<file path="config.mk">
export PLATFORM = ihp-sg13g2
export DESIGN_NAME = i2c_master
export DESIGN_NICKNAME = d
export VERILOG_FILES = /design/src/rtl/i2c_pkg.sv /design/src/rtl/i2c_clk_gen.sv /design/src/rtl/i2c_master.sv
export SDC_FILE = /design/constraint.sdc
export NUM_CORES = 1
export LEC_CHECK = 0
export ABC_AREA = 1
export BUFFER_PORTS_ARGS = -buffer_cell sg13g2_buf_2
export CAP_MARGIN = 10
export CORE_UTILIZATION = 41
export DETAILED_ROUTE_END_ITERATION = 16
export HOLD_SLACK_MARGIN = 0.03
export PLACE_DENSITY_LB_ADDON = 0.25
export SETUP_SLACK_MARGIN = 0.4
export SLEW_MARGIN = 20
export SYNTH_ARGS = -nofsm -noshare
export SYNTH_HDL_FRONTEND = slang
export SYNTH_SLANG_ARGS = --single-unit
</file>
<file path="constraint.sdc">
create_clock -name clk -period 1.2 [get_ports clk]
set_clock_uncertainty 0.05 [all_clocks]
set_input_delay 0.06 -clock clk [delete_from_list [all_inputs] [get_ports clk]]
set_output_delay 0.06 -clock clk [all_outputs]
set_load 0.1 [all_outputs]
</file>
<file path="src/rtl/i2c_pkg.sv">
// Shared I2C definitions: master FSM states, known slave addresses, R/W bit encodings.
package i2c_pkg;

  typedef enum logic [2:0] {
    IDLE,
    START,
    ADDR,
    ADDR_ACK,
    DATA_W,
    DATA_R,
    DATA_ACK,
    STOP
  } i2c_state_t;

  localparam logic [6:0] FIFO_SLAVE_ADDR = 7'b0011001;

  localparam logic RW_WRITE = 1'b0;
  localparam logic RW_READ  = 1'b1;

endpackage

</file>
<file path="src/rtl/i2c_clk_gen.sv">
// SCL quarter-period timebase: one-clk tick every CLK_DIV clk plus a 2-bit quarter index.
// Held at zero while disabled; stall freezes both counters so the current quarter stretches.
module i2c_clk_gen #(
  parameter int CLK_DIV = 4
) (
  input  logic       clk,
  input  logic       rst,
  input  logic       en,
  input  logic       stall,
  output logic       tick,
  output logic [1:0] quarter
);

  localparam int CW = (CLK_DIV > 1) ? $clog2(CLK_DIV) : 1;
  localparam logic [CW-1:0] CNT_MAX = CW'(CLK_DIV - 1);

  logic [CW-1:0] cnt;

  assign tick = en && !stall && (cnt == CNT_MAX);

  always_ff @(posedge clk or negedge rst) begin
    if (!rst) begin
      cnt     <= '0;
      quarter <= '0;
    end else if (!en) begin
      cnt     <= '0;
      quarter <= '0;
    end else if (!stall) begin
      if (cnt == CNT_MAX) begin
        cnt     <= '0;
        quarter <= quarter + 2'd1;
      end else begin
        cnt <= cnt + 1'b1;
      end
    end
  end

endmodule

</file>
<file path="src/rtl/i2c_master.sv">
// Single-byte I2C master: START, addr+R/W, one byte, STOP; done 80*CLK_DIV+1 clk after start.
// New starts are ignored while busy; I2C_MASTER_CLK_STRETCH_EN lets a slave hold SCL low in Q2.
module i2c_master
  import i2c_pkg::*;
#(
  parameter int CLK_DIV = 4
) (
  input  logic       clk,
  input  logic       rst,
  input  logic       start,
  input  logic       rw,
  input  logic [6:0] addr,
  input  logic [7:0] wdata,
  input  logic       SDA_I,
  input  logic       SCL_I,
  output logic       SDA_O,
  output logic       SCL_O,
  output logic       busy,
  output logic       done,
  output logic       ack_err,
  output logic [7:0] rdata
);

  i2c_state_t state, state_n;
  logic [2:0] bit_cnt, bit_n;
  logic [7:0] tx_byte, tx_n, rx_sh, rx_n, wdata_q, wdata_n, rdata_n;
  logic       rw_q, rw_n, busy_n, done_n, ack_err_n, scl_n, sda_n;
  logic       tick, stall, sample, slot_end;
  logic [1:0] quarter, quarter_n;

`ifdef I2C_MASTER_CLK_STRETCH_EN
  assign stall = (quarter == 2'd2) && SCL_O && !SCL_I;
`else
  logic unused_scl_i;
  assign unused_scl_i = SCL_I;
  assign stall        = 1'b0;
`endif

  i2c_clk_gen #(.CLK_DIV(CLK_DIV)) u_clk_gen (
    .clk     (clk),
    .rst     (rst),
    .en      (state != IDLE),
    .stall   (stall),
    .tick    (tick),
    .quarter (quarter)
  );

  assign sample    = tick && (quarter == 2'd2);
  assign slot_end  = tick && (quarter == 2'd3);
  assign quarter_n = tick ? quarter + 2'd1 : quarter;

  always_comb begin
    state_n   = state;
    bit_n     = bit_cnt;
    tx_n      = tx_byte;
    rx_n      = rx_sh;
    rw_n      = rw_q;
    wdata_n   = wdata_q;
    busy_n    = busy;
    done_n    = 1'b0;
    ack_err_n = ack_err;
    rdata_n   = rdata;
    case (state)
      IDLE: if (start) begin
        state_n   = START;
        rw_n      = rw;
        wdata_n   = wdata;
        tx_n      = {addr, rw};
        busy_n    = 1'b1;
        ack_err_n = 1'b0;
      end
      START: if (slot_end) begin
        state_n = ADDR;
        bit_n   = 3'd7;
      end
      ADDR, DATA_W, DATA_R: begin
        if (sample && state == DATA_R) rx_n = {rx_sh[6:0], SDA_I};
        if (slot_end) begin
          bit_n = bit_cnt - 3'd1;
          if (bit_cnt == 3'd0) state_n = (state == ADDR) ? ADDR_ACK : DATA_ACK;
        end
      end
      ADDR_ACK: begin
        if (sample && SDA_I) ack_err_n = 1'b1;
        if (slot_end) begin
          bit_n = 3'd7;
          if (ack_err)               state_n = STOP;
          else if (rw_q == RW_READ)  state_n = DATA_R;
          else begin
            state_n = DATA_W;
            tx_n    = wdata_q;
          end
        end
      end
      DATA_ACK: begin
        // On a read the master leaves SDA released here, which is the closing NACK.
        if (sample && rw_q == RW_WRITE && SDA_I) ack_err_n = 1'b1;
        if (slot_end) state_n = STOP;
      end
      STOP: if (slot_end) begin
        state_n = IDLE;
        busy_n  = 1'b0;
        done_n  = 1'b1;
        if (rw_q == RW_READ && !ack_err) rdata_n = rx_sh;
      end
      default: state_n = IDLE;
    endcase

    // Bus lines are registered from the upcoming state/quarter so they switch exactly on quarter edges.
    scl_n = 1'b1;
    sda_n = 1'b1;
    case (state_n)
      START:                      sda_n = ~quarter_n[1];
      ADDR, DATA_W: begin
        scl_n = quarter_n[1];
        sda_n = tx_n[bit_n];
      end
      ADDR_ACK, DATA_R, DATA_ACK: scl_n = quarter_n[1];
      STOP: begin
        scl_n = (quarter_n != 2'd0);
        sda_n = quarter_n[1];
      end
      default: ;
    endcase
  end

  always_ff @(posedge clk or negedge rst) begin
    if (!rst) begin
      state   <= IDLE;
      bit_cnt <= 3'd7;
      tx_byte <= '0;
      rx_sh   <= '0;
      wdata_q <= '0;
      rw_q    <= 1'b0;
      busy    <= 1'b0;
      done    <= 1'b0;
      ack_err <= 1'b0;
      rdata   <= '0;
      SCL_O   <= 1'b1;
      SDA_O   <= 1'b1;
    end else begin
      state   <= state_n;
      bit_cnt <= bit_n;
      tx_byte <= tx_n;
      rx_sh   <= rx_n;
      wdata_q <= wdata_n;
      rw_q    <= rw_n;
      busy    <= busy_n;
      done    <= done_n;
      ack_err <= ack_err_n;
      rdata   <= rdata_n;
      SCL_O   <= scl_n;
      SDA_O   <= sda_n;
    end
  end

endmodule

</file>
<file path="ihp-sg13g2_excerpts/config.mk">
# Excerpt of ihp-sg13g2/config.mk
# A value set with ?= is a default, which the design's own settings replace.
export DONT_USE_CELLS += \
sg13g2_lgcp_1 \
sg13g2_sighold \
sg13g2_slgcp_1 \
sg13g2_dfrbp_2
export IO_PLACER_V ?= Metal2
export IO_PLACER_H ?= Metal3
export MIN_ROUTING_LAYER    ?= Metal2
export MAX_ROUTING_LAYER    ?= Metal5
</file>
<file path="ihp-sg13g2_excerpts/tech.lef">
# Excerpt of ihp-sg13g2/lef/sg13g2_tech.lef
LAYER Metal1
  TYPE ROUTING ;
  DIRECTION HORIZONTAL ;
  PITCH 0.42 ;
  WIDTH 0.16 ;
END Metal1
LAYER Metal2
  TYPE ROUTING ;
  DIRECTION VERTICAL ;
  PITCH 0.48 ;
  WIDTH 0.20 ;
END Metal2
LAYER Metal3
  TYPE ROUTING ;
  DIRECTION HORIZONTAL ;
  PITCH 0.42 ;
  WIDTH 0.20 ;
END Metal3
LAYER Metal4
  TYPE ROUTING ;
  DIRECTION VERTICAL ;
  PITCH 0.48 ;
  WIDTH 0.20 ;
END Metal4
LAYER Metal5
  TYPE ROUTING ;
  DIRECTION HORIZONTAL ;
  PITCH 0.42 ;
  WIDTH 0.20 ;
END Metal5
# Excerpt of ihp-sg13g2/lef/sg13g2_stdcell.lef
SITE CoreSite
  CLASS CORE ;
  SIZE 0.48 BY 3.78 ;
END CoreSite
</file>
<file path="ihp-sg13g2_excerpts/setRC.tcl">
# Excerpt of ihp-sg13g2/setRC.tcl
# Resistance in kohm and capacitance in pF, per um of wire. Final timing uses extracted values instead.
set_layer_rc -layer Metal2 -resistance 2.53519E-03 -capacitance 1.69121E-04
set_layer_rc -layer Metal3 -resistance 1.54329E-03 -capacitance 1.82832E-04
set_layer_rc -layer Metal4 -resistance 6.31424E-04 -capacitance 1.66454E-04
set_layer_rc -layer Metal5 -resistance 6.84051E-04 -capacitance 8.57431E-05
set_wire_rc -signal -resistance 2.07259E-03 -capacitance 1.73072E-04
set_wire_rc -clock -resistance 2.48603E-03 -capacitance 1.44812E-04
</file>
<file path="ihp-sg13g2_excerpts/cells.lib">
/* Parts of the Liberty data used for synthesis and timing (excerpt, values as in the source).
   Cells: for some kinds of gate, the type with the most total area after synthesis. Some cells of
   the worst setup path after synthesis are included. Some of that path's arcs have their delay
   table, with only the index points near the path's slews and loads. Further tables are examples,
   with their first few index points only. Other cells, attributes and tables are omitted. */
/* ihp-sg13g2/lib/sg13g2_stdcell_typ_1p20V_25C.lib */
library (sg13g2_stdcell_typ_1p20V_25C) {
  delay_model : table_lookup;
  capacitive_load_unit (1,pf);
  leakage_power_unit : "1pW";
  time_unit : "1ns";
  voltage_unit : "1V";
  nom_temperature : 25;
  nom_voltage : 1.2;
  operating_conditions (sg13g2_stdcell_typ_1p20V_25C) {
    process : 1;
    temperature : 25;
    voltage : 1.2;
  }
  power_lut_template (POWER_7x7ds1) {
    variable_1 : input_transition_time;
    variable_2 : total_output_net_capacitance;
  }
  lu_table_template (TIMING_DELAY_7x7ds1) {
    variable_1 : input_net_transition;
    variable_2 : total_output_net_capacitance;
  }
  power_lut_template (passive_POWER_7x1ds1) {
    variable_1 : input_transition_time;
  }
  cell (sg13g2_dfrbpq_1) {
    area : 48.9888;
    cell_leakage_power : 510.516;
    pin (Q) {
      direction : "output";
      function : "IQ";
      timing () {
        related_pin : "CLK";
        timing_sense : non_unate;
        timing_type : rising_edge;
        cell_fall (TIMING_DELAY_7x7ds1) {
          index_1 ("0.0186, 0.0966, 0.174");
          index_2 ("0.039, 0.0648, 0.108");
          values ( \
            "0.243731, 0.300859, 0.396453", \
            "0.281603, 0.338701, 0.434144", \
            "0.306819, 0.363899, 0.459339" \
          );
        }
      }
    }
    pin (CLK) {
      direction : "input";
      capacitance : 0.00276968;
      internal_power () {
        rise_power (passive_POWER_7x1ds1) {
          index_1 ("0.0186, 0.0966, 0.174");
          values ( \
            "0.0110468, 0.0106605, 0.0106869" \
          );
        }
      }
    }
    pin (D) {
      direction : "input";
      capacitance : 0.00141962;
    }
    pin (RESET_B) {
      direction : "input";
      capacitance : 0.00508666;
    }
    ff (IQ,IQN) {
      clear : "RESET_B'";
      clocked_on : "CLK";
      next_state : "D";
    }
  }
  cell (sg13g2_inv_1) {
    area : 5.4432;
    cell_leakage_power : 63.0032;
    pin (Y) {
      direction : "output";
      function : "!(A)";
      timing () {
        related_pin : "A";
        timing_sense : negative_unate;
        timing_type : combinational;
        cell_rise (TIMING_DELAY_7x7ds1) {
          index_1 ("0.0966, 0.174, 0.3294");
          index_2 ("0.001, 0.0234");
          values ( \
            "0.0398334, 0.127379", \
            "0.0494593, 0.16103", \
            "0.06145, 0.213087" \
          );
        }
      }
    }
    pin (A) {
      direction : "input";
      capacitance : 0.00286745;
    }
  }
  cell (sg13g2_nand2_1) {
    area : 7.2576;
    cell_leakage_power : 81.2456;
    pin (Y) {
      direction : "output";
      function : "!(A*B)";
      timing () {
        related_pin : "A";
        timing_sense : negative_unate;
        timing_type : combinational;
        cell_rise (TIMING_DELAY_7x7ds1) {
          index_1 ("0.0186, 0.0966, 0.174");
          index_2 ("0.001, 0.0234");
          values ( \
            "0.022718, 0.0868603", \
            "0.0437056, 0.129513", \
            "0.0541793, 0.163308" \
          );
        }
      }
      internal_power () {
        related_pin : "B";
        rise_power (POWER_7x7ds1) {
          index_1 ("0.0186, 0.0966");
          index_2 ("0.001, 0.0234, 0.039");
          values ( \
            "0.00191815, 0.00206323, 0.00203896", \
            "0.00176814, 0.00192937, 0.00193448" \
          );
        }
      }
    }
    pin (A) {
      direction : "input";
      capacitance : 0.00288593;
    }
    pin (B) {
      direction : "input";
      capacitance : 0.00297812;
    }
  }
  cell (sg13g2_nand2_2) {
    area : 10.8864;
    pin (Y) {
      direction : "output";
      function : "!(A*B)";
      timing () {
        related_pin : "B";
        timing_sense : negative_unate;
        timing_type : combinational;
        cell_fall (TIMING_DELAY_7x7ds1) {
          index_1 ("0.0186, 0.0966");
          index_2 ("0.001, 0.0468");
          values ( \
            "0.0335398, 0.133185", \
            "0.0573555, 0.170153" \
          );
        }
      }
    }
    pin (A) {
      direction : "input";
      capacitance : 0.00559162;
    }
    pin (B) {
      direction : "input";
      capacitance : 0.00571313;
    }
  }
  cell (sg13g2_nand3_1) {
    area : 9.072;
    pin (Y) {
      direction : "output";
      function : "!(A*B*C)";
      timing () {
        related_pin : "B";
        timing_sense : negative_unate;
        timing_type : combinational;
        cell_rise (TIMING_DELAY_7x7ds1) {
          index_1 ("0.0186, 0.0966");
          index_2 ("0.001, 0.0234");
          values ( \
            "0.0295372, 0.0930953", \
            "0.057047, 0.136423" \
          );
        }
      }
    }
    pin (A) {
      direction : "input";
      capacitance : 0.00287977;
    }
    pin (B) {
      direction : "input";
      capacitance : 0.00300949;
    }
    pin (C) {
      direction : "input";
      capacitance : 0.00297917;
    }
  }
  cell (sg13g2_nor2_2) {
    area : 10.8864;
    pin (Y) {
      direction : "output";
      function : "!(A+B)";
      timing () {
        related_pin : "B";
        timing_sense : negative_unate;
        timing_type : combinational;
        cell_fall (TIMING_DELAY_7x7ds1) {
          index_1 ("0.174, 0.3294");
          index_2 ("0.001, 0.0234, 0.039");
          values ( \
            "0.0485818, 0.112864, 0.141504", \
            "0.060578, 0.150354, 0.188545" \
          );
        }
      }
    }
    pin (A) {
      direction : "input";
      capacitance : 0.00580332;
    }
    pin (B) {
      direction : "input";
      capacitance : 0.00560432;
    }
  }
  cell (sg13g2_o21ai_1) {
    area : 9.072;
    cell_leakage_power : 126.64;
    pin (Y) {
      direction : "output";
      function : "!((A1+A2)*B1)";
    }
    pin (A1) {
      direction : "input";
      capacitance : 0.00337155;
    }
    pin (A2) {
      direction : "input";
      capacitance : 0.0033406;
    }
    pin (B1) {
      direction : "input";
      capacitance : 0.00320963;
    }
  }
}
</file>
After elaboration in Yosys (flattened, before gate mapping)
Index checks and enable logic that the tools add are counted.
Cells by class
  mux-type cells: 37
  shift-type cells: 0
  eq/ne operators: 22
  magnitude comparators: 1
  add/sub/neg operators: 3
  divide/modulo/power cells: 0
  multipliers: 0
  bitwise logic cells: 2
  reductions and logical operators: 24
Operator list (number)
  $mux 8: 4
  $mux 3: 10
  $eq 3x3->1 const B: 8
  $pmux 3 s6: 1
  $pmux 8 s2: 1
  $eq 3x2->1 const B: 4
  $mux 2: 6
  $ne 2x2->1 const B: 5
  $mux 1: 9
  $logic_and 1x1->1: 8
  $eq 2x2->1 const B: 3
  $eq 3x1->1 const B: 2
  $logic_not 3->1: 2
  $pmux 1 s3: 2
  $pmux 3 s2: 1
  $reduce_and 3->1: 2
  $reduce_bool 3->1: 2
  $reduce_or 5->1: 1
  $add 2x1->2 const B: 2
  $lt 3x4->1 const B: 1
  $pmux 1 s2: 2
  $reduce_and 2->1: 2
  $reduce_and 4->1: 1
  $reduce_bool 2->1: 2
  6 further kinds: 8
Storage, ports and cells
  output and inout port bits: 13
  bits in latches: 0
  register bits: 48
  bits of input ports: 21
  ROM bits: 0
  memories: 0
  memory bits (writable): 0
  logic and storage cells: 103

Depth between registers and ports, before layout
  word-level depth: 8
  gate-level depth with buffers: 15
  depth with buffers taken out: 15

By module
From an unflattened synthesis, not the netlist that was laid out.
Second synthesis, totals
  cells, all modules: 274
  area total of the unflattened synthesis: 4254.8 µm²
By module, submodules not included
  i2c_master: cells each 252, sequential area each 2155.5 µm², times used 1, area an instance 3901.0 µm²
  i2c_clk_gen: cells each 22, sequential area each 196.0 µm², times used 1, area an instance 353.8 µm²

Worst setup path after synthesis
No wires, ideal clock.
  kind: register to register
  from: register ack_err
  to: register SDA_O
  setup slack: -325 ps
  arrival time: 1359 ps
  setup time: 117 ps
  buffers on the path: 0
  data required time: 1033 ps
  cell stages (with the launch flop): 12
  period minus slack after synthesis: 1525 ps
  path through: dfrbpq_1 inv_1 nand4_1 nor3_2 nor2_2 nand2_1 nand2_2 nand2_1 nand3_1 nand3_1 nand3_1 nand2_1
Between the ends
  cells in the longest elaborated chain, start to end: 6
  elaborated cells on any way between the ends: 14
  those cells by class: eq/ne: 4; mux: 9; reduce/logical: 1
Ends and longest elaborated chain
  start, declared: line i2c_master.sv:20  | output logic ack_err,
  start signal, assigned: line i2c_master.sv:150  | ack_err <= ack_err_n;
  $mux 8: line i2c_master.sv:87  | if (ack_err) state_n = STOP;
  $mux 8: line i2c_master.sv:85  | if (slot_end) begin
  $pmux 8 s2: line i2c_master.sv:63  | case (state)
  via tx_n[6]: line i2c_master.sv:26  | logic [7:0] tx_byte, tx_n, rx_sh, rx_n, wdata_q, wdata_n, rdata_n;
  $bmux 1 s3: line i2c_master.sv:116  | sda_n = tx_n[bit_n];
  $mux 1 (implied by the code): line i2c_master.sv:116
  $pmux 1 s3: line i2c_master.sv:112  | case (state_n)
  end signal, assigned: line i2c_master.sv:153  | SDA_O <= sda_n;
  end, declared: line i2c_master.sv:16  | output logic SDA_O,
The timed path passes the listed nets, and every way through them passes these cells. The select of a mux whose other input is x is not followed.
A chain may end at the register's enable or synchronous reset.

Final worst setup path
  from: register u_clk_gen.cnt[0]
  to: register u_clk_gen.quarter[0]
Between the ends
  cells in the longest elaborated chain, start to end: 2
Ends and longest elaborated chain
  start, declared: line i2c_clk_gen.sv:17  | logic [CW-1:0] cnt;
  start signal, assigned: line i2c_clk_gen.sv:33  | cnt <= cnt + 1'b1;
  $eq 2x2->1: line i2c_clk_gen.sv:29  | if (cnt == CNT_MAX) begin
  $ne 2x2->1 (no source line)
  end signal, assigned: line i2c_clk_gen.sv:31  | quarter <= quarter + 2'd1;
  end, declared: line i2c_clk_gen.sv:11  | output logic [1:0] quarter
No other way between the ends.

Cells and area after synthesis, for the excerpt's cell types
Instances and area
  dfrbpq_1: number 48, total area 2351.5 µm²
  nand2_1: number 52, total area 377.4 µm²
  o21ai_1: number 24, total area 217.7 µm²
  nand3_1: number 19, total area 172.4 µm²
  inv_1: number 30, total area 163.3 µm²
  nand2_2: number 8, total area 87.1 µm²
  nor2_2: number 1, total area 10.9 µm²
  other types (15): number 75, total area 774.7 µm²
  all cells: number 257, total area 4155.0 µm²

Cell delays on the worst setup path before layout
No wires, ideal clock.
Start of the path
  kind: register to register
  clock arrival at the launching flip-flop: 0.0000 ns
Arcs
  dfrbpq_1: timing arc CLK to Q, edge in and out rise to fall, input transition 0.0000 ns, load 0.1059 pF, arc delay 0.3828 ns
  inv_1: timing arc A to Y, edge in and out fall to rise, input transition 0.3249 ns, load 0.0097 pF, arc delay 0.1195 ns
  nand4_1: timing arc B to Y, edge in and out rise to fall, input transition 0.1001 ns, load 0.0114 pF, arc delay 0.1836 ns
  nor3_2: timing arc C to Y, edge in and out fall to rise, input transition 0.1641 ns, load 0.0296 pF, arc delay 0.2243 ns
  nor2_2: timing arc B to Y, edge in and out rise to fall, input transition 0.2295 ns, load 0.0142 pF, arc delay 0.0962 ns
  nand2_1: timing arc A to Y, edge in and out fall to rise, input transition 0.0687 ns, load 0.0060 pF, arc delay 0.0534 ns
  nand2_2: timing arc B to Y, edge in and out rise to fall, input transition 0.0439 ns, load 0.0043 pF, arc delay 0.0487 ns
  nand2_1: timing arc A to Y, edge in and out fall to rise, input transition 0.0359 ns, load 0.0031 pF, arc delay 0.0339 ns
  nand3_1: timing arc B to Y, edge in and out rise to fall, input transition 0.0398 ns, load 0.0029 pF, arc delay 0.0721 ns
  nand3_1: timing arc B to Y, edge in and out fall to rise, input transition 0.0522 ns, load 0.0029 pF, arc delay 0.0474 ns
  nand3_1: timing arc A to Y, edge in and out rise to fall, input transition 0.0430 ns, load 0.0028 pF, arc delay 0.0634 ns
  nand2_1: timing arc A to Y, edge in and out fall to rise, input transition 0.0530 ns, load 0.0014 pF, arc delay 0.0333 ns
At the end point
  arrival time: 1.3586 ns
  data required time: 1.0332 ns
  setup slack: -0.3254 ns

==> metrics.md <==
| Metric | Value |
|---|---|
| Final hold slack | 0.0276 ns |
| Final WL | 9050 µm |
| Yosys cell types | 22 |
| Data arrival time of the worst path | 1.54 ns |
| Longest Clk Path Bufs | 2 |
| Max-fanout violation count | 0 |
| Die Ht | 136 µm |
| Mapped cell area | 4150 µm² |
| Hold Buf Count CTS | 9 |
| Antenna Cells | 0 |
| CTS H-Tree Depth | 3 |
| Placer congestion estimate | 0.499 |
| Overflow left after global routing | 0 |
| Crit path time final | 1.49 ns |
| Root Buffer | buf_4 |
| Synthesized Nets | 278 |
| Lkg Pwr | 0.268 µW |
| Nets@finish | 468 |
| Iteration-0 DRC count of the detailed router | 156 |
| Synth Instances | 257 |
| First-pass GRT wire length | 14100 µm |
| Top_reg_cell synth | dfrbpq_1 |
| Share of cells above drive strength 1 | 32.8% |
| Largest fanout on the critical path | 3 |
| Vias per Instance | 5.23 |
| Status | finished, violations left |
| Finished Layout Cells | 451 |
| Final Cell Area | 6280 µm² |
| PortBufs | 32 |
| Hold Path Cell Cnt | 4 |
| Total track usage | 6.92% |
| Unrepaired setup endpoints after global routing | yes |
| Pre-antenna DRT Iters | 4 |
| Most common cell after layout, fill and taps aside | buf_1 |
| Commonest cells after routing, fill and taps aside | buf_1, buf_2, dfrbpq_1 |
| Area of the core | 9860 µm² |
| CP most frequent cell | buf_1 |
| Clock Pin Slew Worst Setup and Hold Paths | 0.05 ns |
| Worst stage delay on the critical path | 0.19 ns |
| Fillers | 504 |
| Fin crit share | 125% |
| Area growth, synth to finish | 51.2% |
| Setup crit start kind | register |
| Crit end category | register |
| Detailed placement HPWL | 6190 µm |
| Critical Path RT | 1.25 ns |
| Power Density | 459 nW/µm² |
| Final Setup Violations | 32 |
| Placed Area | 5280 µm² |
| Die Area | 18400 µm² |
| Final Hold Vio Count | 0 |
| Number of global-route vias before repair | 2398 |
| Antenna Violating Nets Remaining | 0 |
| Crit-path cells | nand2_2, buf_1, buf_1, buf_1, buf_1, buf_1, buf_1, buf_1, buf_1, buf_1, buf_1, buf_1, buf_1, buf_1, buf_1, nand2_2, o21ai_1 |
| TAP cells | 0 |
| Achievable Freq | 0.669 GHz |
| Number of max-cap violations | 0 |
| Std-Cell Rows | 26 |
| Violated checks | setup timing |
| Avg Inst Size Synth | 16.2 µm² |
| Reg2Reg Depth | 17 |
| Ports | 34 |
| Largest net degree at the start of global routing | 9 |
| DR WL Metal3 | 3750 µm |
| Rel. slew slack | 90.4% |
| Maximum VDD drop | 5.39 mV |
| CTS tree | built |
| Final core utilization | 63.7% |
| Number of remaining DRC errors | 0 |
| Slew Limit Fails | 0 |
| Placed insts | 382 |
| Initial core utilization | 42.1% |
| Seq/Total Area, Yosys | 56.6% |
| Hold Path Class | input port to register |
| CTS Buf Count | 9 |
| Clk Latency, worst-skew pair | 0.23 ns |
| CTS sink cnt | 48 |
| Setup ws final | -0.294 ns |
| Width of the die | 136 µm |
| Metal2 wire length | 4900 µm |
| Initial antenna violation count | 0 |
| CP max stage cell | dfrbpq_1 |
| Vias | 2360 |
| Metal4 wire length | 395 µm |
| Synthesized flop and latch total | 48 |
| WL per Instance | 20.1 µm |
| Crit Path Class | register to register |
| Ys Warns | 1 |
| Power Total | 2890 µW |
| Worst-Margin Slew | 0.241 ns |
sequential cells by signal, indices dropped and copies added, names as in the netlist:
register           flops
busy                   1
state                  3
rw_q                   1
u_clk_gen.cnt          2
ack_err                1
rx_sh                  8
SCL_O                  1
tx_byte                8
rdata                  8
done                   1
bit_cnt                3
wdata_q                8
SDA_O                  1
u_clk_gen.quarter      2
power by group:
part | switching, µW | total (µW) | internal, µW
registers | 0.188 | 2120 | 2120
logic | 31.2 | 72.5 | 41.3
clock network | 363 | 695 | 332
total | 394 | 2890 | 2490
through the flow:
stage,worst slack [ns],setup TNS (ns)
detailed placement,-0.272,-2.09
global placement,-0.237,-1.41
floorplan,-0.175,-0.175
finish,-0.294,-3.63
CTS,-0.219,-0.779
global route,-0.446,-7.49
kinds of logic (layout without fill, tap and decap cells):
kind of cell	count (synthesis)	in the layout	share of synthesized area (%)
XOR/XNOR	2	2	0.699
AND/OR/NAND/NOR	116	116	23.5
flip-flops	48	48	56.6
multiplexers	9	9	3.93
buffers and inverters	41	235	6.24
AO/OA/AOI/OAI	41	41	9.04
synth_stat cells (4+ instances only):
cell type  instances  area share, %
nor2b_1            7            1.5
nand2_1           52            9.1
inv_1             30            3.9
inv_4              4            1.0
mux2_1             9            3.9
buf_1              4           0.70
dfrbpq_1          48             57
nor2_1            14            2.4
a21oi_1           16            3.5
nor3_1             6            1.3
nand2_2            8            2.1
o21ai_1           24            5.2
nand3_1           19            4.1
nand4_1            5            1.3
final cells by class:
class	count	area, µm²	share of cell area [%]
clock buffers	15	174	2.77
inverters	36	247	3.93
flip-flops and latches	48	2360	37.6
multi-input cells	168	1730	27.6
repair buffers	184	1770	28.1
path summary, 6_finish.rpt:
kind / start / end / slack [ns]
worst min-delay path: rw / rw_q$_DFFE_PN0P_ / 0.03
worst min register to register: rdata[2]$_DFFE_PN0P_ / rdata[2]$_DFFE_PN0P_ / 0.24
min in group asynchronous: rst / wdata_q[6]$_DFFE_PN0P_ / 0.09
worst max-delay path: u_clk_gen.cnt[0]$_DFF_PN0_ / u_clk_gen.quarter[0]$_DFFE_PN0P_ / -0.29
worst max register to register: u_clk_gen.cnt[0]$_DFF_PN0_ / u_clk_gen.quarter[0]$_DFFE_PN0P_ / -0.29
max in group asynchronous: rst / state[0]$_DFF_PN0_ / 0.69
repair_timing:
action                                 4_1_cts  5_1_grt
pin swaps                                   19       16
setup endpoints to repair                   47       57
resized for setup                           50       25
gates cloned                                 0        0
setup buffers                               18       27
endpoints found under the hold margin       13        3
worst max-delay path, delay by kind of cell, from the launching register on:
family / cells / cell delay [ns]
buffers and inverters: 14 / 0.91
and+or+nand+nor: 2 / 0.13
AOI/OAI and AO/OA: 1 / 0.10
DFF: 1 / 0.19
routing by layer:
metal / track usage, % / vias up / share of wire, %
Metal1: - / 1255 / -
Metal2: 18.2 / 1033 / 54
Metal3: 10.1 / 72 / 41
Metal4: 0.307 / 0 / 4.4
Metal5: 0 / - / 0
Power figures use the tool's default switching activity.
